This run uses the ASAP7 PDK with modified .lib files. The gates' delay, capacitance and power values were changed, so the results differ from those of the original ASAP7. The other PDK files (.lef, .gds, wire RC) are unchanged.

File: src/rtl/usb_stream_arb_if.sv
// Stream-side and FT245-side signals of the USB stream arbiter.
// slave is the arbiter's view, master is the view of whatever drives it.
interface usb_stream_arb_if #(
    parameter int CHANNELS = 4
);
    logic [8*CHANNELS-1:0] in_data;
    logic [CHANNELS-1:0]   in_valid;
    logic [CHANNELS-1:0]   in_ready;
    logic [CHANNELS-1:0]   ch_en;
    logic                  usb_txe_n;
    logic                  usb_wr_n;
    logic [7:0]            usb_d;
    logic                  busy;

    modport slave (
        input  in_data, in_valid, ch_en, usb_txe_n,
        output in_ready, usb_wr_n, usb_d, busy
    );

    modport master (
        output in_data, in_valid, ch_en, usb_txe_n,
        input  in_ready, usb_wr_n, usb_d, busy
    );
endinterface

File: src/rtl/usb_stream_arb.sv
// Per-channel byte FIFOs feeding a round-robin packetiser onto an FT245 sync FIFO.
// Packet format on usb_d: header {4'hA, 0, channel}, length byte, then payload.
//
// state  | meaning
// -------+----------------------------------------------------------
// IDLE   | no packet; pick next eligible channel, latch length
// HDR    | header byte on usb_d, waiting for the FT245 to take it
// LEN    | length byte on usb_d
// DATA   | payload bytes from the granted FIFO, rem_q counts down
module usb_stream_arb #(
    parameter int CHANNELS   = 4,
    parameter int FIFO_DEPTH = 32,
    parameter int MAX_BURST  = 16
) (
    input  logic            clk,
    input  logic            rst,
    usb_stream_arb_if.slave bus
);
    localparam int CW = (CHANNELS > 1) ? $clog2(CHANNELS) : 1;
    localparam int AW = $clog2(FIFO_DEPTH);
    localparam int OW = $clog2(FIFO_DEPTH + 1);

    typedef enum logic [1:0] {S_IDLE, S_HDR, S_LEN, S_DATA} state_t;

    logic [7:0]    mem_q    [CHANNELS][FIFO_DEPTH];
    logic [7:0]    mem_d    [CHANNELS][FIFO_DEPTH];
    logic [AW-1:0] wr_ptr_q [CHANNELS];
    logic [AW-1:0] wr_ptr_d [CHANNELS];
    logic [AW-1:0] rd_ptr_q [CHANNELS];
    logic [AW-1:0] rd_ptr_d [CHANNELS];
    logic [OW-1:0] occ_q    [CHANNELS];
    logic [OW-1:0] occ_d    [CHANNELS];

    state_t        state_q;
    logic [CW-1:0] grant_q;
    logic [CW-1:0] last_grant_q;
    logic [7:0]    len_q;
    logic [7:0]    rem_q;
    logic [7:0]    usb_d_q;
    logic          usb_wr_n_q;

    logic [CHANNELS-1:0] ready;
    logic [CHANNELS-1:0] push;
    logic [CHANNELS-1:0] pop;
    logic                accept;
    logic                found;
    logic [CW-1:0]       pick;
    logic [CW-1:0]       idx;
    logic [8:0]          pick_occ;
    logic [7:0]          pick_len;
    logic [AW-1:0]       rd_next;

    assign accept = !usb_wr_n_q && !bus.usb_txe_n;

    always_comb begin
        ready = '0;
        push  = '0;
        pop   = '0;
        for (int c = 0; c < CHANNELS; c++) begin
            ready[c] = (occ_q[c] != OW'(FIFO_DEPTH));
            push[c]  = bus.in_valid[c] && ready[c];
            pop[c]   = accept && (state_q == S_DATA) && (grant_q == CW'(c));
        end
    end

    always_comb begin
        mem_d    = mem_q;
        wr_ptr_d = wr_ptr_q;
        rd_ptr_d = rd_ptr_q;
        occ_d    = occ_q;
        for (int c = 0; c < CHANNELS; c++) begin
            if (push[c]) begin
                mem_d[c][wr_ptr_q[c]] = bus.in_data[8*c +: 8];
                wr_ptr_d[c]           = wr_ptr_q[c] + 1'b1;
            end
            if (pop[c]) begin
                rd_ptr_d[c] = rd_ptr_q[c] + 1'b1;
            end
            // A push and a pop in the same cycle cancel out.
            case ({push[c], pop[c]})
                2'b10:   occ_d[c] = occ_q[c] + 1'b1;
                2'b01:   occ_d[c] = occ_q[c] - 1'b1;
                default: occ_d[c] = occ_q[c];
            endcase
        end
    end

    always_ff @(posedge clk) begin
        if (rst) begin
            for (int c = 0; c < CHANNELS; c++) begin
                wr_ptr_q[c] <= '0;
                rd_ptr_q[c] <= '0;
                occ_q[c]    <= '0;
            end
        end else begin
            mem_q    <= mem_d;
            wr_ptr_q <= wr_ptr_d;
            rd_ptr_q <= rd_ptr_d;
            occ_q    <= occ_d;
        end
    end

    // Round-robin search starting one past the previous grant.
    always_comb begin
        found = 1'b0;
        pick  = '0;
        idx   = '0;
        for (int i = 0; i < CHANNELS; i++) begin
            idx = CW'((int'(last_grant_q) + 1 + i) % CHANNELS);
            if (!found && bus.ch_en[idx] && (occ_q[idx] != '0)) begin
                found = 1'b1;
                pick  = idx;
            end
        end
        pick_occ = 9'(occ_q[pick]);
        pick_len = (pick_occ > 9'(MAX_BURST)) ? 8'(MAX_BURST) : pick_occ[7:0];
        rd_next  = rd_ptr_q[grant_q] + 1'b1;
    end

    always_ff @(posedge clk) begin
        if (rst) begin
            state_q      <= S_IDLE;
            grant_q      <= '0;
            last_grant_q <= CW'(CHANNELS - 1);
            len_q        <= '0;
            rem_q        <= '0;
            usb_d_q      <= '0;
            usb_wr_n_q   <= 1'b1;
        end else begin
            case (state_q)
                S_IDLE: begin
                    if (found) begin
                        state_q      <= S_HDR;
                        grant_q      <= pick;
                        last_grant_q <= pick;
                        len_q        <= pick_len;
                        rem_q        <= pick_len;
                        usb_d_q      <= {4'hA, 1'b0, 3'(pick)};
                        usb_wr_n_q   <= 1'b0;
                    end
                end
                S_HDR: begin
                    if (accept) begin
                        state_q <= S_LEN;
                        usb_d_q <= len_q;
                    end
                end
                S_LEN: begin
                    if (accept) begin
                        state_q <= S_DATA;
                        usb_d_q <= mem_q[grant_q][rd_ptr_q[grant_q]];
                    end
                end
                S_DATA: begin
                    if (accept) begin
                        if (rem_q == 8'd1) begin
                            state_q    <= S_IDLE;
                            usb_d_q    <= '0;
                            usb_wr_n_q <= 1'b1;
                        end else begin
                            // len never exceeds occupancy, so the next slot is filled.
                            rem_q   <= rem_q - 8'd1;
                            usb_d_q <= mem_q[grant_q][rd_next];
                        end
                    end
                end
                default: begin
                    state_q    <= S_IDLE;
                    usb_wr_n_q <= 1'b1;
                end
            endcase
        end
    end

    assign bus.in_ready = ready;
    assign bus.usb_wr_n = usb_wr_n_q;
    assign bus.usb_d    = usb_d_q;
    assign bus.busy     = (state_q != S_IDLE);
endmodule

File: src/flat_wrapper.sv
// flat-port wrapper written by rule: the top's interface ports become plain ports
module usb_stream_arb_flat 
#(
    parameter int CHANNELS   = 4,
    parameter int FIFO_DEPTH = 32,
    parameter int MAX_BURST  = 16
)
  (clk, rst, bus_in_data, bus_in_valid, bus_ch_en, bus_usb_txe_n, bus_in_ready, bus_usb_wr_n, bus_usb_d, bus_busy);
  usb_stream_arb_if #(.CHANNELS(CHANNELS)) bus_i ();
  input  logic clk;
  input  logic rst;
  input wire logic [$bits(bus_i.in_data)-1:0] bus_in_data;
  input wire logic [$bits(bus_i.in_valid)-1:0] bus_in_valid;
  input wire logic [$bits(bus_i.ch_en)-1:0] bus_ch_en;
  input wire logic [$bits(bus_i.usb_txe_n)-1:0] bus_usb_txe_n;
  output wire logic [$bits(bus_i.in_ready)-1:0] bus_in_ready;
  output wire logic [$bits(bus_i.usb_wr_n)-1:0] bus_usb_wr_n;
  output wire logic [$bits(bus_i.usb_d)-1:0] bus_usb_d;
  output wire logic [$bits(bus_i.busy)-1:0] bus_busy;
  assign bus_i.in_data = bus_in_data;
  assign bus_i.in_valid = bus_in_valid;
  assign bus_i.ch_en = bus_ch_en;
  assign bus_i.usb_txe_n = bus_usb_txe_n;
  assign bus_in_ready = bus_i.in_ready;
  assign bus_usb_wr_n = bus_i.usb_wr_n;
  assign bus_usb_d = bus_i.usb_d;
  assign bus_busy = bus_i.busy;
  usb_stream_arb #(.CHANNELS(CHANNELS), .FIFO_DEPTH(FIFO_DEPTH), .MAX_BURST(MAX_BURST)) u_core (.clk(clk), .rst(rst), .bus(bus_i));
endmodule
File: config.mk
export PLATFORM = asap7
export DESIGN_NAME = usb_stream_arb_flat
export DESIGN_NICKNAME = d
export VERILOG_FILES = /design/src/rtl/usb_stream_arb_if.sv /design/src/rtl/usb_stream_arb.sv /design/src/flat_wrapper.sv
export SDC_FILE = /design/constraint.sdc
export NUM_CORES = 2
export LEC_CHECK = 0
export BC_NLDM_LIB_FILES = /design/modified/asap7sc7p5t_AO_RVT_FF_nldm_211120.lib /design/modified/asap7sc7p5t_INVBUF_RVT_FF_nldm_220122.lib /design/modified/asap7sc7p5t_OA_RVT_FF_nldm_211120.lib /design/modified/asap7sc7p5t_SIMPLE_RVT_FF_nldm_211120.lib /design/modified/asap7sc7p5t_SEQ_RVT_FF_nldm_220123.lib
export BUFFER_PORTS_ARGS = -buffer_cell BUFx2_ASAP7_75t_R
export CORE_MARGIN = 2
export CORE_UTILIZATION = 65
export CORNER = BC
export CTS_CLUSTER_SIZE = 40
export DETAILED_ROUTE_END_ITERATION = 16
export PLACE_DENSITY = 0.87
export SLEW_MARGIN = 20
export SYNTH_ARGS = -nofsm -noshare
export SYNTH_HDL_FRONTEND = slang
export SYNTH_SLANG_ARGS = --single-unit
File: constraint.sdc
# times in ps, capacitances in fF
create_clock -name clk -period 765 [get_ports clk]
set_clock_uncertainty 20 [all_clocks]
set_input_delay 153 -clock clk [delete_from_list [all_inputs] [get_ports clk]]
set_output_delay 153 -clock clk [all_outputs]
set_load 1 [all_outputs]
File: asap7_excerpts/config.mk
# Some lines of asap7/config.mk
# A value set with ?= is a default, which the design's own settings replace.
export DONT_USE_CELLS          = *x1p*_ASAP7* *xp*_ASAP7*
export DONT_USE_CELLS          += SDF* ICG*
export MIN_ROUTING_LAYER       ?= M2
export MIN_CLK_ROUTING_LAYER   ?= M4
export MAX_ROUTING_LAYER       ?= M7
File: asap7_excerpts/tech.lef
# Some lines of asap7/lef/asap7_tech_1x_201209.lef
LAYER M1
  TYPE ROUTING ;
  DIRECTION VERTICAL ;
  PITCH 0.036 ;
  WIDTH 0.018 ;
END M1
LAYER M2
  TYPE ROUTING ;
  DIRECTION HORIZONTAL ;
  WIDTH 0.018 ;
  PITCH 0.045 0.036 ;
END M2
LAYER M3
  TYPE ROUTING ;
  DIRECTION VERTICAL ;
  PITCH 0.036 ;
  WIDTH 0.018 ;
END M3
LAYER M4
  TYPE ROUTING ;
  DIRECTION HORIZONTAL ;
  PITCH 0.048 ;
  WIDTH 0.024 ;
END M4
LAYER M5
  TYPE ROUTING ;
  DIRECTION VERTICAL ;
  PITCH 0.048 ;
  WIDTH 0.024 ;
END M5
LAYER M6
  TYPE ROUTING ;
  DIRECTION HORIZONTAL ;
  PITCH 0.064 ;
  WIDTH 0.032 ;
END M6
LAYER M7
  TYPE ROUTING ;
  DIRECTION VERTICAL ;
  PITCH 0.064 ;
  WIDTH 0.032 ;
  TYPE ROUTING ;
  DIRECTION VERTICAL ;
END M7
# Some lines of asap7/lef/asap7sc7p5t_28_R_1x_220121a.lef
SITE asap7sc7p5t
  CLASS CORE ;
  SIZE 0.054 BY 0.270 ;
END asap7sc7p5t
File: asap7_excerpts/setRC.tcl
# Some lines of asap7/setRC.tcl
# kohm/um and fF/um, for estimates until the routed wires are extracted.
set_layer_rc -layer M2 -resistance 4.62311E-02 -capacitance 1.84542E-01
set_layer_rc -layer M3 -resistance 3.63251E-02 -capacitance 1.53955E-01
set_layer_rc -layer M4 -resistance 2.03083E-02 -capacitance 1.89434E-01
set_layer_rc -layer M5 -resistance 1.93005E-02 -capacitance 1.71593E-01
set_layer_rc -layer M6 -resistance 1.18619E-02 -capacitance 1.76146E-01
set_layer_rc -layer M7 -resistance 1.25311E-02 -capacitance 1.47030E-01
set_wire_rc -signal -resistance 3.23151E-02 -capacitance 1.73323E-01
set_wire_rc -clock -resistance 5.13971E-02 -capacitance 1.44549E-01
File: asap7_excerpts/modified/cells.lib
/* modified .lib (not the original values) */
/* An excerpt, not the whole library; the values are the modified ones that the flow read. It holds,
   for a selection of cell families, the type with the most total area after synthesis. It also
   covers part of the worst setup path after synthesis. Delay tables are given for some arcs of that
   path, cut to the rows and columns near its slews and loads. Where several tables fit an arc's
   edges, the slowest sets its delay; tables that set no delay on this path are left out. Further
   tables are examples, with their first few index points only. Units and nominal conditions, the
   same in each file, are given once. Other cells, attributes and tables are omitted. */
/* /design/modified/asap7sc7p5t_AO_RVT_FF_nldm_211120.lib (modified) */
library (asap7sc7p5t_AO_RVT_FF_nldm_211120) {
  delay_model : table_lookup;
  capacitive_load_unit (1,ff);
  leakage_power_unit : "1pW";
  time_unit : "1ps";
  voltage_unit : "1V";
  input_threshold_pct_fall : 50;
  input_threshold_pct_rise : 50;
  nom_voltage : 0.77;
  output_threshold_pct_fall : 50;
  output_threshold_pct_rise : 50;
  slew_lower_threshold_pct_fall : 10;
  slew_lower_threshold_pct_rise : 10;
  slew_upper_threshold_pct_fall : 90;
  slew_upper_threshold_pct_rise : 90;
  lu_table_template (delay_template_7x7_x1) {
    variable_1 : input_net_transition;
    variable_2 : total_output_net_capacitance;
  }
  power_lut_template (power_template_7x7_x1) {
    variable_1 : input_transition_time;
    variable_2 : total_output_net_capacitance;
  }
  cell (AO21x1_ASAP7_75t_R) {
    area : 0.08748;
    leakage_power () {
      value : 122.202;
    }
    pin (Y) {
      direction : output;
      function : "(A1 * A2) + (B)";
      timing () {
        related_pin : "A1";
        timing_sense : positive_unate;
        timing_type : combinational;
        cell_rise (delay_template_7x7_x1) {
          index_1 ("5, 10");
          index_2 ("0.72, 1.44");
          values ( \
            "15.3819, 18.2195", \
            "16.4771, 19.3194" \
          );
        }
      }
      internal_power () {
        related_pin : "B";
        when : "(!A1 * !A2)";
        rise_power (power_template_7x7_x1) {
          index_1 ("5, 10, 20");
          index_2 ("0.72, 1.44");
          values ( \
            "0.090931, 0.0952088", \
            "0.0865649, 0.0900849", \
            "0.0840084, 0.0871992" \
          );
        }
      }
    }
    pin (A1) {
      direction : input;
      capacitance : 0.452606;
    }
    pin (A2) {
      direction : input;
      capacitance : 0.462946;
    }
    pin (B) {
      direction : input;
      capacitance : 0.463158;
    }
  }
}
/* /design/modified/asap7sc7p5t_INVBUF_RVT_FF_nldm_220122.lib (modified) */
library (asap7sc7p5t_INVBUF_RVT_FF_nldm_211120) {
  lu_table_template (delay_template_7x7_x1) {
    variable_1 : input_net_transition;
    variable_2 : total_output_net_capacitance;
  }
  cell (BUFx2_ASAP7_75t_R) {
    area : 0.0729;
    leakage_power () {
      value : 199.181;
    }
    pin (Y) {
      direction : output;
      function : "A";
      timing () {
        related_pin : "A";
        timing_sense : positive_unate;
        timing_type : combinational;
        cell_fall (delay_template_7x7_x1) {
          index_1 ("10, 20, 40, 80");
          index_2 ("1.44, 2.88, 5.76, 11.52, 23.04");
          values ( \
            "21.6475, 24.8329, 30.2851, 40.2785, 59.6805", \
            "26.1484, 29.3463, 34.8024, 44.735, 64.1264", \
            "32.9949, 36.3792, 42.0212, 52.0844, 71.5005", \
            "42.5291, 46.1778, 51.9752, 62.317, 81.6816" \
          );
        }
      }
    }
    pin (A) {
      direction : input;
      capacitance : 0.513567;
    }
  }
  cell (INVx1_ASAP7_75t_R) {
    area : 0.04374;
    leakage_power () {
      value : 68.494;
    }
    pin (Y) {
      direction : output;
      function : "!A";
      timing () {
        related_pin : "A";
        timing_sense : negative_unate;
        timing_type : combinational;
        cell_fall (delay_template_7x7_x1) {
          index_1 ("5, 10, 20, 40, 80");
          index_2 ("0.72, 1.44, 2.88");
          values ( \
            "7.6505, 10.3974, 15.8588", \
            "9.634, 12.9368, 18.5326", \
            "12.1295, 16.5611, 23.405", \
            "15.2422, 21.2172, 30.4717", \
            "18.9179, 26.9357, 39.1542" \
          );
        }
      }
    }
    pin (A) {
      direction : input;
      capacitance : 0.519624;
    }
  }
}
/* /design/modified/asap7sc7p5t_OA_RVT_FF_nldm_211120.lib (modified) */
library (asap7sc7p5t_OA_RVT_FF_nldm_211120) {
  lu_table_template (delay_template_7x7_x1) {
    variable_1 : input_net_transition;
    variable_2 : total_output_net_capacitance;
  }
  cell (OA211x2_ASAP7_75t_R) {
    area : 0.11664;
    leakage_power () {
      value : 195.569;
    }
    pin (Y) {
      direction : output;
      function : "(A1 * B * C) + (A2 * B * C)";
    }
    pin (A1) {
      direction : input;
      capacitance : 0.535754;
    }
    pin (A2) {
      direction : input;
      capacitance : 0.564715;
    }
    pin (B) {
      direction : input;
      capacitance : 0.432647;
    }
    pin (C) {
      direction : input;
      capacitance : 0.442788;
    }
  }
  cell (OA21x2_ASAP7_75t_R) {
    area : 0.10206;
    pin (Y) {
      direction : output;
      function : "(A1 * B) + (A2 * B)";
      timing () {
        related_pin : "B";
        timing_sense : positive_unate;
        timing_type : combinational;
        when : "(A1 * A2)";
        cell_fall (delay_template_7x7_x1) {
          index_1 ("5, 10, 20, 40");
          index_2 ("1.44, 2.88");
          values ( \
            "16.9561, 19.7902", \
            "19.2239, 22.0229", \
            "23.3821, 26.2318", \
            "29.5867, 32.5603" \
          );
        }
      }
    }
    pin (A1) {
      direction : input;
      capacitance : 0.612173;
    }
    pin (A2) {
      direction : input;
      capacitance : 0.642005;
    }
    pin (B) {
      direction : input;
      capacitance : 0.629958;
    }
  }
}
/* /design/modified/asap7sc7p5t_SIMPLE_RVT_FF_nldm_211120.lib (modified) */
library (asap7sc7p5t_SIMPLE_RVT_FF_nldm_250407) {
  lu_table_template (delay_template_7x7) {
    variable_1 : input_net_transition;
    variable_2 : total_output_net_capacitance;
  }
  power_lut_template (power_template_7x7) {
    variable_1 : input_transition_time;
    variable_2 : total_output_net_capacitance;
  }
  cell (AND2x2_ASAP7_75t_R) {
    area : 0.08748;
    cell_leakage_power : 169.071;
    leakage_power () {
      value : 169.071;
    }
    pin (Y) {
      direction : output;
      function : "(A * B)";
    }
    pin (A) {
      direction : input;
      capacitance : 0.559872;
    }
    pin (B) {
      direction : input;
      capacitance : 0.571241;
    }
  }
  cell (AND3x1_ASAP7_75t_R) {
    area : 0.08748;
    pin (Y) {
      direction : output;
      function : "(A * B * C)";
      timing () {
        related_pin : "B";
        timing_sense : positive_unate;
        timing_type : combinational;
        cell_fall (delay_template_7x7) {
          index_1 ("20, 40");
          index_2 ("1.44, 2.88, 5.76, 11.52");
          values ( \
            "18.6825, 22.557, 29.9309, 44.4801", \
            "22.7526, 26.6828, 34.1274, 48.7119" \
          );
        }
      }
    }
    pin (A) {
      direction : input;
      capacitance : 0.646789;
    }
    pin (B) {
      direction : input;
      capacitance : 0.606323;
    }
    pin (C) {
      direction : input;
      capacitance : 0.638963;
    }
  }
  cell (FAx1_ASAP7_75t_R) {
    area : 0.20412;
    cell_leakage_power : 175.97;
    leakage_power () {
      value : 175.97;
    }
    pin (CON) {
      direction : output;
      function : "(!A * !B) + (!A * !CI) + (!B * !CI)";
      timing () {
        related_pin : "CI";
        timing_sense : negative_unate;
        timing_type : combinational;
        when : "(!A * B)";
        cell_rise (delay_template_7x7) {
          index_1 ("10, 20, 40");
          index_2 ("1.44, 2.88");
          values ( \
            "23.8855, 33.57", \
            "27.7771, 37.4716", \
            "35.2649, 45.536" \
          );
        }
      }
    }
    pin (SN) {
      direction : output;
      function : "(A * B * !CI) + (A * !B * CI) + (!A * B * CI) + (!A * !B * !CI)";
    }
    pin (A) {
      direction : input;
      capacitance : 1.34856;
    }
    pin (B) {
      direction : input;
      capacitance : 1.47971;
    }
    pin (CI) {
      direction : input;
      capacitance : 1.08985;
    }
  }
  cell (NAND2x1_ASAP7_75t_R) {
    area : 0.08748;
    cell_leakage_power : 92.0087;
    leakage_power () {
      value : 92.0087;
    }
    pin (Y) {
      direction : output;
      function : "(!A) + (!B)";
      timing () {
        related_pin : "A";
        timing_sense : negative_unate;
        timing_type : combinational;
        cell_rise (delay_template_7x7) {
          index_1 ("5, 10, 20");
          index_2 ("0.72, 1.44");
          values ( \
            "15.1997, 19.1241", \
            "18.4122, 22.3601", \
            "24.0968, 28.7942" \
          );
        }
      }
      internal_power () {
        related_pin : "B";
        rise_power (power_template_7x7) {
          index_1 ("5, 10");
          index_2 ("0.72, 1.44");
          values ( \
            "0.253812, 0.277499", \
            "0.231492, 0.252042" \
          );
        }
      }
    }
    pin (A) {
      direction : input;
      capacitance : 0.733706;
    }
    pin (B) {
      direction : input;
      capacitance : 0.734774;
    }
  }
  cell (NOR2x1_ASAP7_75t_R) {
    area : 0.08748;
    cell_leakage_power : 81.195;
    leakage_power () {
      value : 81.195;
    }
    pin (Y) {
      direction : output;
      function : "(!A * !B)";
      timing () {
        related_pin : "A";
        timing_sense : negative_unate;
        timing_type : combinational;
        cell_rise (delay_template_7x7) {
          index_1 ("5, 10, 20");
          index_2 ("0.72, 1.44");
          values ( \
            "7.96274, 10.1797", \
            "9.39302, 11.6807", \
            "11.2357, 13.9633" \
          );
        }
      }
    }
    pin (A) {
      direction : input;
      capacitance : 0.947813;
    }
    pin (B) {
      direction : input;
      capacitance : 0.960645;
    }
  }
  cell (OR2x2_ASAP7_75t_R) {
    area : 0.08748;
    cell_leakage_power : 209.326;
    leakage_power () {
      value : 209.326;
    }
    pin (Y) {
      direction : output;
      function : "(A) + (B)";
      timing () {
        related_pin : "A";
        timing_sense : positive_unate;
        timing_type : combinational;
        cell_rise (delay_template_7x7) {
          index_1 ("5, 10, 20");
          index_2 ("1.44, 2.88, 5.76");
          values ( \
            "19.9972, 23.2946, 29.1075", \
            "22.1822, 25.471, 31.2948", \
            "26.3003, 29.589, 35.3973" \
          );
        }
      }
    }
    pin (A) {
      direction : input;
      capacitance : 0.401883;
    }
    pin (B) {
      direction : input;
      capacitance : 0.400429;
    }
  }
  cell (XNOR2x2_ASAP7_75t_R) {
    area : 0.16038;
    cell_leakage_power : 214.567;
    leakage_power () {
      value : 214.567;
    }
    pin (Y) {
      direction : output;
      function : "(A * B) + (!A * !B)";
      timing () {
        related_pin : "B";
        timing_sense : non_unate;
        timing_type : combinational;
        cell_rise (delay_template_7x7) {
          index_1 ("5, 10");
          index_2 ("1.44, 2.88, 5.76");
          values ( \
            "33.8683, 37.6643, 44.4479", \
            "36.3192, 40.1035, 46.8953" \
          );
        }
      }
    }
    pin (A) {
      direction : input;
      capacitance : 0.76839;
    }
    pin (B) {
      direction : input;
      capacitance : 0.720181;
    }
  }
}
/* /design/modified/asap7sc7p5t_SEQ_RVT_FF_nldm_220123.lib (modified) */
library (asap7sc7p5t_SEQ_RVT_FF_nldm_220123) {
  lu_table_template (delay_template_7x7) {
    variable_1 : input_net_transition;
    variable_2 : total_output_net_capacitance;
  }
  power_lut_template (passive_power_template_7x1) {
    variable_1 : input_transition_time;
  }
  cell (DFFHQNx1_ASAP7_75t_R) {
    area : 0.2916;
    leakage_power () {
      value : 351.126;
    }
    pin (QN) {
      direction : output;
      function : "IQN";
      timing () {
        related_pin : "CLK";
        timing_sense : non_unate;
        timing_type : rising_edge;
        cell_fall (delay_template_7x7) {
          index_1 ("5, 10");
          index_2 ("0.72, 1.44, 2.88");
          values ( \
            "34.7987, 38.6521, 44.8907", \
            "36.4457, 40.3025, 46.5426" \
          );
        }
      }
    }
    pin (CLK) {
      direction : input;
      capacitance : 0.375847;
      internal_power () {
        when : "(!D * !QN)";
        fall_power (passive_power_template_7x1) {
          index_1 ("5, 10, 20");
          values ( \
            "0.58395, 0.579237, 0.575042" \
          );
        }
      }
    }
    pin (D) {
      direction : input;
      capacitance : 0.447372;
    }
    ff (IQN,IQNN) {
      clocked_on : "CLK";
      next_state : "!D";
    }
  }
}
# results with the modified .lib
[After elaboration in Yosys (flattened, before gate mapping)]
Cells that the tools add are included.
Cells by class
  $add $sub $neg: 22
  magnitude comparators: 21
  equal/unequal tests: 25
  mux-type cells: 80
  bitwise operators: 13
  reductions and logical operators: 47
Operators with widths (number)
  bitwise mux 256 bit: 4
  binary-select mux 256 bit (select 2 bit): 1
  two-way mux 256 bit: 2
  demux 8 bit (select 5 bit): 4
  two-way mux 8 bit: 16
  binary-select mux 8 bit (select 5 bit): 2
  two-way mux 6 bit: 11
  binary-select mux 6 bit (select 2 bit): 5
  case mux 6 bit (2 select lines): 4
  adder 5 x 1 -> 5 bit (second input constant): 9
  >= comparator 6 bit (second input constant): 6
  inverter 5 -> 6 bit: 6
  case mux 8 bit (4 select lines): 1
  adder 6 x 1 -> 6 bit (second input constant): 4
  less-than comparator 6 x 1 -> 1 bit (second input constant): 4
  inequality test 6 bit (second input constant): 4
  nonzero test 6 bit: 4
  subtractor 6 x 1 -> 6 bit (second input constant): 4
  logical AND 1 bit: 21
  >= comparator 3 bit (second input constant): 6
  two-way mux 2 bit: 9
  inverter 2 -> 3 bit: 6
  equality test 2 bit (second input constant): 8
  case mux 8 bit (2 select lines): 1
  other kinds (22): 66
Storage, ports and cells
  register bits after elaboration: 1119
  bits of input ports: 43
  output and inout bits: 14

[Longest topological paths before layout]
  depth in word-level cells: 28
  mapped depth: 16

[Least setup slack after synthesis]
OpenSTA, ideal clock, no wires.
  path type: flip-flop to flip-flop
  start: reg u_core.grant_q[1]
  end: reg u_core.occ_q[23] in the netlist's numbering
  library setup time: 16.3 ps
  arrival time: 486.9 ps
  required time: 728.7 ps
  setup slack: 241.8 ps
  cell stages (with the launch flop): 17
  period minus slack after synthesis: 523.2 ps
  cell sequence: DFFHQNx1 BUFx6f BUFx6f BUFx2 BUFx2 BUFx2 BUFx2 AND3x1 AND2x2 FAx1 INVx1 FAx1 AND4x1 INVx1 OA21x2 XNOR2x2 AND2x2
On the way
  word-level cells in the longest chain between the ends: 4
  elaborated cells between the ends (all ways): 6
RTL lines
  start: declaration: RTL line usb_stream_arb.sv:35  | logic [CW-1:0] grant_q;
  start signal: assignment: RTL line usb_stream_arb.sv:134  | grant_q <= pick;
  zero test 2 bit *: RTL line usb_stream_arb.sv:62  | pop[c] = accept && (state_q == S_DATA) && (grant_q == CW'(c));
  logical AND 1 bit *: RTL line usb_stream_arb.sv:62
  equality test 2 x 1 -> 1 bit / equality test 2 bit (equally long branches): RTL line usb_stream_arb.sv:80  | case ({push[c], pop[c]})
  case mux 6 bit (2 select lines) / nonzero test 2 bit (equally long branches)
  end signal: indexed assignment: RTL line usb_stream_arb.sv:93  | occ_q[c] <= '0;
  end signal: assignment: RTL line usb_stream_arb.sv:99  | occ_q <= occ_d;
  end: declaration: RTL line usb_stream_arb.sv:31  | logic [OW-1:0] occ_q [CHANNELS];
Every way passes the cells marked *; elsewhere a longest branch is shown, timed or not.
A chain may end at the register's enable or synchronous reset.

[Worst setup path in the final report]
  start: reg u_core.grant_q[0]
  end: reg u_core.usb_d_q[5] (netlist: u_core.bus.usb_d[5])
On the way
  word-level cells in the longest chain between the ends: 12
  elaborated cells between the ends (all ways): 20
RTL lines
  inverter 2 -> 3 bit (implied by the code) *: RTL line usb_stream_arb.sv:117, usb_stream_arb.sv:151, usb_stream_arb.sv:163
  binary-select mux 5 bit (select 2 bit): RTL line usb_stream_arb.sv:117, usb_stream_arb.sv:151
  two-way mux 5 bit (implied by the code) (2 in a row): RTL line usb_stream_arb.sv:117, usb_stream_arb.sv:151
  adder 5 x 1 -> 5 bit: RTL line usb_stream_arb.sv:117  | rd_next = rd_ptr_q[grant_q] + 1'b1;
  inverter 5 -> 6 bit (implied by the code): RTL line usb_stream_arb.sv:163  | usb_d_q <= mem_q[grant_q][rd_next];
  binary-select mux 8 bit (select 5 bit): RTL line usb_stream_arb.sv:163
  two-way mux 8 bit (implied by the code) (2 in a row): RTL line usb_stream_arb.sv:163
  two-way mux 8 bit: RTL line usb_stream_arb.sv:156  | if (rem_q == 8'd1) begin
  two-way mux 8 bit: RTL line usb_stream_arb.sv:155  | if (accept) begin
  case mux 8 bit (4 select lines) *: RTL line usb_stream_arb.sv:130  | case (state_q)
  end signal: assignment: RTL line usb_stream_arb.sv:138  | usb_d_q <= {4'hA, 1'b0, 3'(pick)};
  end signal: assignment: RTL line usb_stream_arb.sv:151  | usb_d_q <= mem_q[grant_q][rd_ptr_q[grant_q]];
  end signal: assignment: RTL line usb_stream_arb.sv:163
  end: declaration: RTL line usb_stream_arb.sv:39  | logic [7:0] usb_d_q;
Every way passes the cells marked *; elsewhere a longest branch is shown, timed or not. The select of a mux whose other input is x is not followed.

[Cells and area after synthesis, for the excerpt's cell types]
Cells by type
  DFFHQNx1: number 1116, area of all instances 325.426 sq um
  AO21x1: number 897, area of all instances 78.470 sq um
  NAND2x1: number 837, area of all instances 73.221 sq um
  OA211x2: number 540, area of all instances 62.986 sq um
  OA21x2: number 577, area of all instances 58.889 sq um
  NOR2x1: number 637, area of all instances 55.725 sq um
  BUFx2: number 549, area of all instances 40.022 sq um
  INVx1: number 478, area of all instances 20.908 sq um
  OR2x2: number 195, area of all instances 17.059 sq um
  AND2x2: number 145, area of all instances 12.685 sq um
  AND3x1: number 83, area of all instances 7.261 sq um
  XNOR2x2: number 38, area of all instances 6.094 sq um
  FAx1: number 8, area of all instances 1.633 sq um
  other types (31): number 613, area of all instances 72.579 sq um
  total: number 6713, area of all instances 832.955 sq um

[Worst setup path after synthesis, arc by arc]
OpenSTA, ideal clock, no wires.
Launch
  path type: flip-flop to flip-flop
  clock arrival at the launching flip-flop: 0.0 ps
Arc by arc
  DFFHQNx1: arc CLK to QN, edge in and out rise to fall, input slew 0.0 ps, output load 1.18 fF, cell delay 35.6 ps
  BUFx6f: arc A to Y, edge in and out fall to fall, input slew 17.0 ps, output load 5.31 fF, cell delay 24.3 ps
  BUFx6f: arc A to Y, edge in and out fall to fall, input slew 11.8 ps, output load 5.46 fF, cell delay 22.1 ps
  BUFx2: arc A to Y, edge in and out fall to fall, input slew 11.7 ps, output load 5.55 fF, cell delay 30.7 ps
  BUFx2: arc A to Y, edge in and out fall to fall, input slew 24.2 ps, output load 6.25 fF, cell delay 37.2 ps
  BUFx2: arc A to Y, edge in and out fall to fall, input slew 27.0 ps, output load 6.24 fF, cell delay 38.2 ps
  BUFx2: arc A to Y, edge in and out fall to fall, input slew 27.1 ps, output load 6.14 fF, cell delay 38.0 ps
  AND3x1: arc B to Y, edge in and out fall to fall, input slew 26.8 ps, output load 3.73 fF, cell delay 26.1 ps
  AND2x2: arc B to Y, edge in and out fall to fall, input slew 22.4 ps, output load 5.69 fF, cell delay 27.6 ps
  FAx1: arc CI to CON, edge in and out fall to rise, input slew 19.6 ps, output load 2.46 fF, cell delay 34.5 ps
  INVx1: arc A to Y, edge in and out rise to fall, input slew 56.8 ps, output load 1.48 fF, cell delay 23.9 ps
  FAx1: arc B to CON, edge in and out fall to rise, input slew 30.7 ps, output load 2.77 fF, cell delay 42.6 ps
  AND4x1: arc C to Y, edge in and out rise to rise, input slew 62.0 ps, output load 0.52 fF, cell delay 29.1 ps
  INVx1: arc A to Y, edge in and out rise to fall, input slew 10.9 ps, output load 0.62 fF, cell delay 9.4 ps
  OA21x2: arc B to Y, edge in and out fall to fall, input slew 10.3 ps, output load 0.65 fF, cell delay 17.8 ps
  XNOR2x2: arc B to Y, edge in and out fall to rise, input slew 9.7 ps, output load 0.57 fF, cell delay 33.9 ps
  AND2x2: arc B to Y, edge in and out rise to rise, input slew 11.1 ps, output load 0.45 fF, cell delay 15.9 ps
At the end point
  arrival time: 486.9 ps
  required time: 728.7 ps
  setup slack: 241.8 ps

# results with the modified .lib
==> out/qor.csv <==
stage,metric,value,unit
run_status,status,finished clean,
setup_path,Worst Setup EP,u_core.bus.usb_d[5],
die,DIE HEIGHT,39.8,um
power,register share of total power,36.2,%
final_layout,antenna fix cells,0,
synthesis,Syn. warnings,1,
setup_path,Worst Setup Start Kind,register,
power,Pwr Total,0.00554,W
sta,setup violators final,0,
sta,minimum hold slack,20.9,ps
setup_path,R2R cell count,10,
sta,setup TNS,0,ps
routing,DRT Wirelength,23000,um
die,core area,1260,um2
setup_path,Max stage delay on crit path,85,ps
sta,share of the clock period used by the worst path,86.6,%
setup_path,Worst Setup SP,u_core.grant_q[0],
synthesis,Post-Syn Nets,6764,
cts,postcts setup bufs,0,
sta,Tmin final,662,ps
synthesis,"Seq/Total Area, Yosys",39.1,%
run,max-cap viol count,0,
sta,actual slew at the worst max-slew pin,283,ps
synthesis,post-synth cell types,44,
setup_path,most numerous cell on the critical path,OA211x2,
power,Clk pwr share,27.2,%
synthesis,fraction of synthesized cell area in xor and xnor cells,0.847,%
final_layout,most frequent cells in the layout,"DFFHQNx1, AO21x1, NAND2x1",
setup_path,"Slowest-stage cell, CP",DFFHQNx3,
routing,post-route ant nets,0,
routing,wire per inst,3.45,um
synthesis,largest family of logic cells by synthesized area,compound AO/OA/AOI/OAI gates,
setup_path,Crit Path Class,reg -> reg,
cts,CTS max path bufs,3,
setup_path,cell family with the largest share of critical-path delay,compound AO/OA/AOI/OAI gates,
die,Initial Util,66.0,%
cts,clock sinks,1116,
sta,Max Freq,1.51,GHz
synthesis,Netlist Area Pre-Place,833,um2
synthesis,Cells after Synth,6713,
power,Power Density,6630,nW/um2
place,hpwl dp,14900,um
setup_path,R2R Path Start,u_core.grant_q[0],
synthesis,"Avg Cell Area, Syn",0.124,um2
setup_path,Buffers & Inverters on Critical Path,2,
power,switching power,0.00177,W
setup_path,crit path max fanout,114,
die,Rows,131,
routing,DRC violations left,0,
routing,Via density,9.28,
cts,cts bufs inserted,54,
place,placer congestion estimate,0.717,
cts,hold buffers post-CTS,0,
synthesis,Main synth FF type,DFFHQNx1,
power,VDD IR-drop max,0.00336,V
global_routing,first-pass GRT wire length,32300,um
power,LEAKAGE,1060,nW
synthesis,simple-gate portion of the synthesized area,23.2,%
cts,clock transition at the registers of the reported paths,23,ps
setup_path,CP endpoint kind,register,
global_routing,pin count of the biggest net entering global routing,127,
sta,relative slew slack,11.6,%
routing,1st-pass router iterations,5,
die,full die area,1580,um2
setup_path,"Data arrival, critical path",760,ps
final_layout,share of cells above drive strength 1,28.1,%
place,Post-DP Area,810,um2
setup_path,data required time of the worst path,863,ps
synthesis,Adder-Cell Fraction of Synth Area,0.196,%
die,Die Wd,39.8,um
final_layout,"Design Area, Final",835,um2
cts,Clock Latency Late Sink,125,ps
global_routing,total gr overflow,0,
hold_path,Hold Path Cell Cnt,1,
power,P_int,0.00377,W
setup_path,Reg-to-Reg End,u_core.bus.usb_d[5],
setup_path,Critical Path Stages,10,
final_layout,"leading cell type in the layout, fill and taps excluded",DFFHQNx1,
sta,Final Hold Fails,0,
cts,CTS tree,built,
sta,Max Slew Vio Count,0,
final_layout,Nets,6359,
synthesis,Seq cells post-synth,1116,
global_routing,GRT Total Usage,16.7,%
place,port buffer count,56,
cts,H-tree levels,2,
final_layout,Area Overhead vs Synth,0.203,%
power,part of the power in combinational logic,36.5,%
die,I/O pin total,57,
routing,Initial DRC Count,1857,
synthesis,Compound-Gate Fraction of Synth Area,29.1,%
sta,RSZ-0062 raised after global routing,false,
synthesis,share of flip-flops with an asynchronous set or reset,0,%
routing,vias,62017,
hold_path,Hold WC Path Type,reg -> reg,
global_routing,vias in the first global route,51260,
setup_path,Worst R2R Setup Slack,103,ps
cts,CTS Root Cell,BUFx8,
cts,post-cts resize count,0,
setup_path,CP cell instances,INVx8 > AO211x2 > AND2x2 > BUFx6f > OA211x2 > OR3x1 > OA211x2 > OR3x1 > OA211x2 > OA31x2,
power,Sw Ratio,31.9,%
[sequential cells by signal, summed over array words and instances, names as in the netlist]
name                 flops
u_core.state_q           2
u_core.rem_q             8
u_core.grant_q           2
u_core.last_grant_q      2
u_core.len_q             5
u_core.rd_ptr_q         20
u_core.occ_q            24
u_core.bus.usb_d         8
u_core.bus.usb_wr_n      1
u_core.wr_ptr_q         20
u_core.mem_q          1024
[per-stage QoR]
step	setup WS, ps	util (%)	std cells
2_1_floorplan	242	-	6713
3_3_place_gp	155	64.2	6578
3_5_place_dp	154	64.2	6578
4_1_cts	146	66.1	6680
5_1_grt	111	66.1	6682
6_report	103	66.1	6682
[final cells by class]
cell class	instances	area, um2
Timing Repair Buffer	104	9.80
Clock inverter	21	2.38
Sequential cell	1116	325
Multi-Input combinational cell	4551	445
Fill cell	6099	428
Inverter	481	21.2
Tap cell	328	9.56
Clock buffer	81	21.3
[Yosys cell counts (all sizes together) (8+ instances only)]
| library cell | n | share of area [%] |
|---|---|---|
| OR3 | 138 | 1.4 |
| AOI21 | 15 | 0.21 |
| AO211 | 23 | 0.64 |
| AND4 | 16 | 0.20 |
| DFFHQN | 1116 | 39 |
| AO32 | 20 | 0.28 |
| OAI21 | 142 | 2.0 |
| OA22 | 19 | 0.33 |
| OR4 | 114 | 1.4 |
| NAND2 | 839 | 8.8 |
| AND3 | 83 | 0.87 |
| INV | 481 | 2.5 |
| OA21 | 577 | 7.1 |
| XNOR2 | 38 | 0.73 |
| NOR2 | 637 | 6.7 |
| AND2 | 145 | 1.5 |
| OR2 | 195 | 2.0 |
| OA211 | 540 | 7.6 |
| AOI211 | 9 | 0.19 |
| AO21 | 897 | 9.4 |
| OA33 | 11 | 0.19 |
| BUF | 565 | 5.0 |
| FA | 8 | 0.20 |
| AO221 | 38 | 0.67 |
| OA31 | 10 | 0.26 |
[kinds of logic after synthesis]
group	after synthesis
AO/OA/AOI/OAI	2318
AND/OR/NAND/NOR	2181
flip-flops	1116
buffers and inverters	1046
XOR/XNOR	44
adder cells (fa/ha/maj)	8
[power by group through the flow]
stage	registers (W)	logic, W	clock network, W
finish	0.00200	0.00202	0.00151
global route	0.00201	0.00204	0.00155
CTS	0.00201	0.00195	0.00149
detailed placement	0.00208	0.00194	0
global placement	0.00207	0.00194	0
floorplan	0.00205	0.00165	0
[worst reg2reg max path: stages, from the launching register on]
cell,delay (ps)
DFFHQNx3,85
INVx8,63
AO211x2,76
AND2x2,85
BUFx6f,65
OA211x2,88
OR3x1,35
OA211x2,39
OR3x1,32
OA211x2,40
OA31x2,25
[worst min-delay path by stage]
stage                                  from                end  slack, ps
after floorplan           u_core.mem_q[817]  u_core.mem_q[817]         18
after global placement    u_core.mem_q[817]  u_core.mem_q[817]         19
after detailed placement  u_core.mem_q[383]  u_core.mem_q[383]         21
after CTS                 u_core.mem_q[383]  u_core.mem_q[383]         21
after global routing      u_core.mem_q[817]  u_core.mem_q[817]         22
final                     u_core.mem_q[817]  u_core.mem_q[817]         21
[per-layer routing]
layer | wire length [um] | vias up | track usage [%]
M7 | 33 | - | 0.214
M2 | 6490 | 33188 | 35.3
M1 | - | 21918 | -
M3 | 11300 | 6063 | 34.8
M5 | 1230 | 65 | 5.48
M6 | 82 | 6 | 0.320
M4 | 3900 | 777 | 5.28
Power figures use the tool's default switching activity.
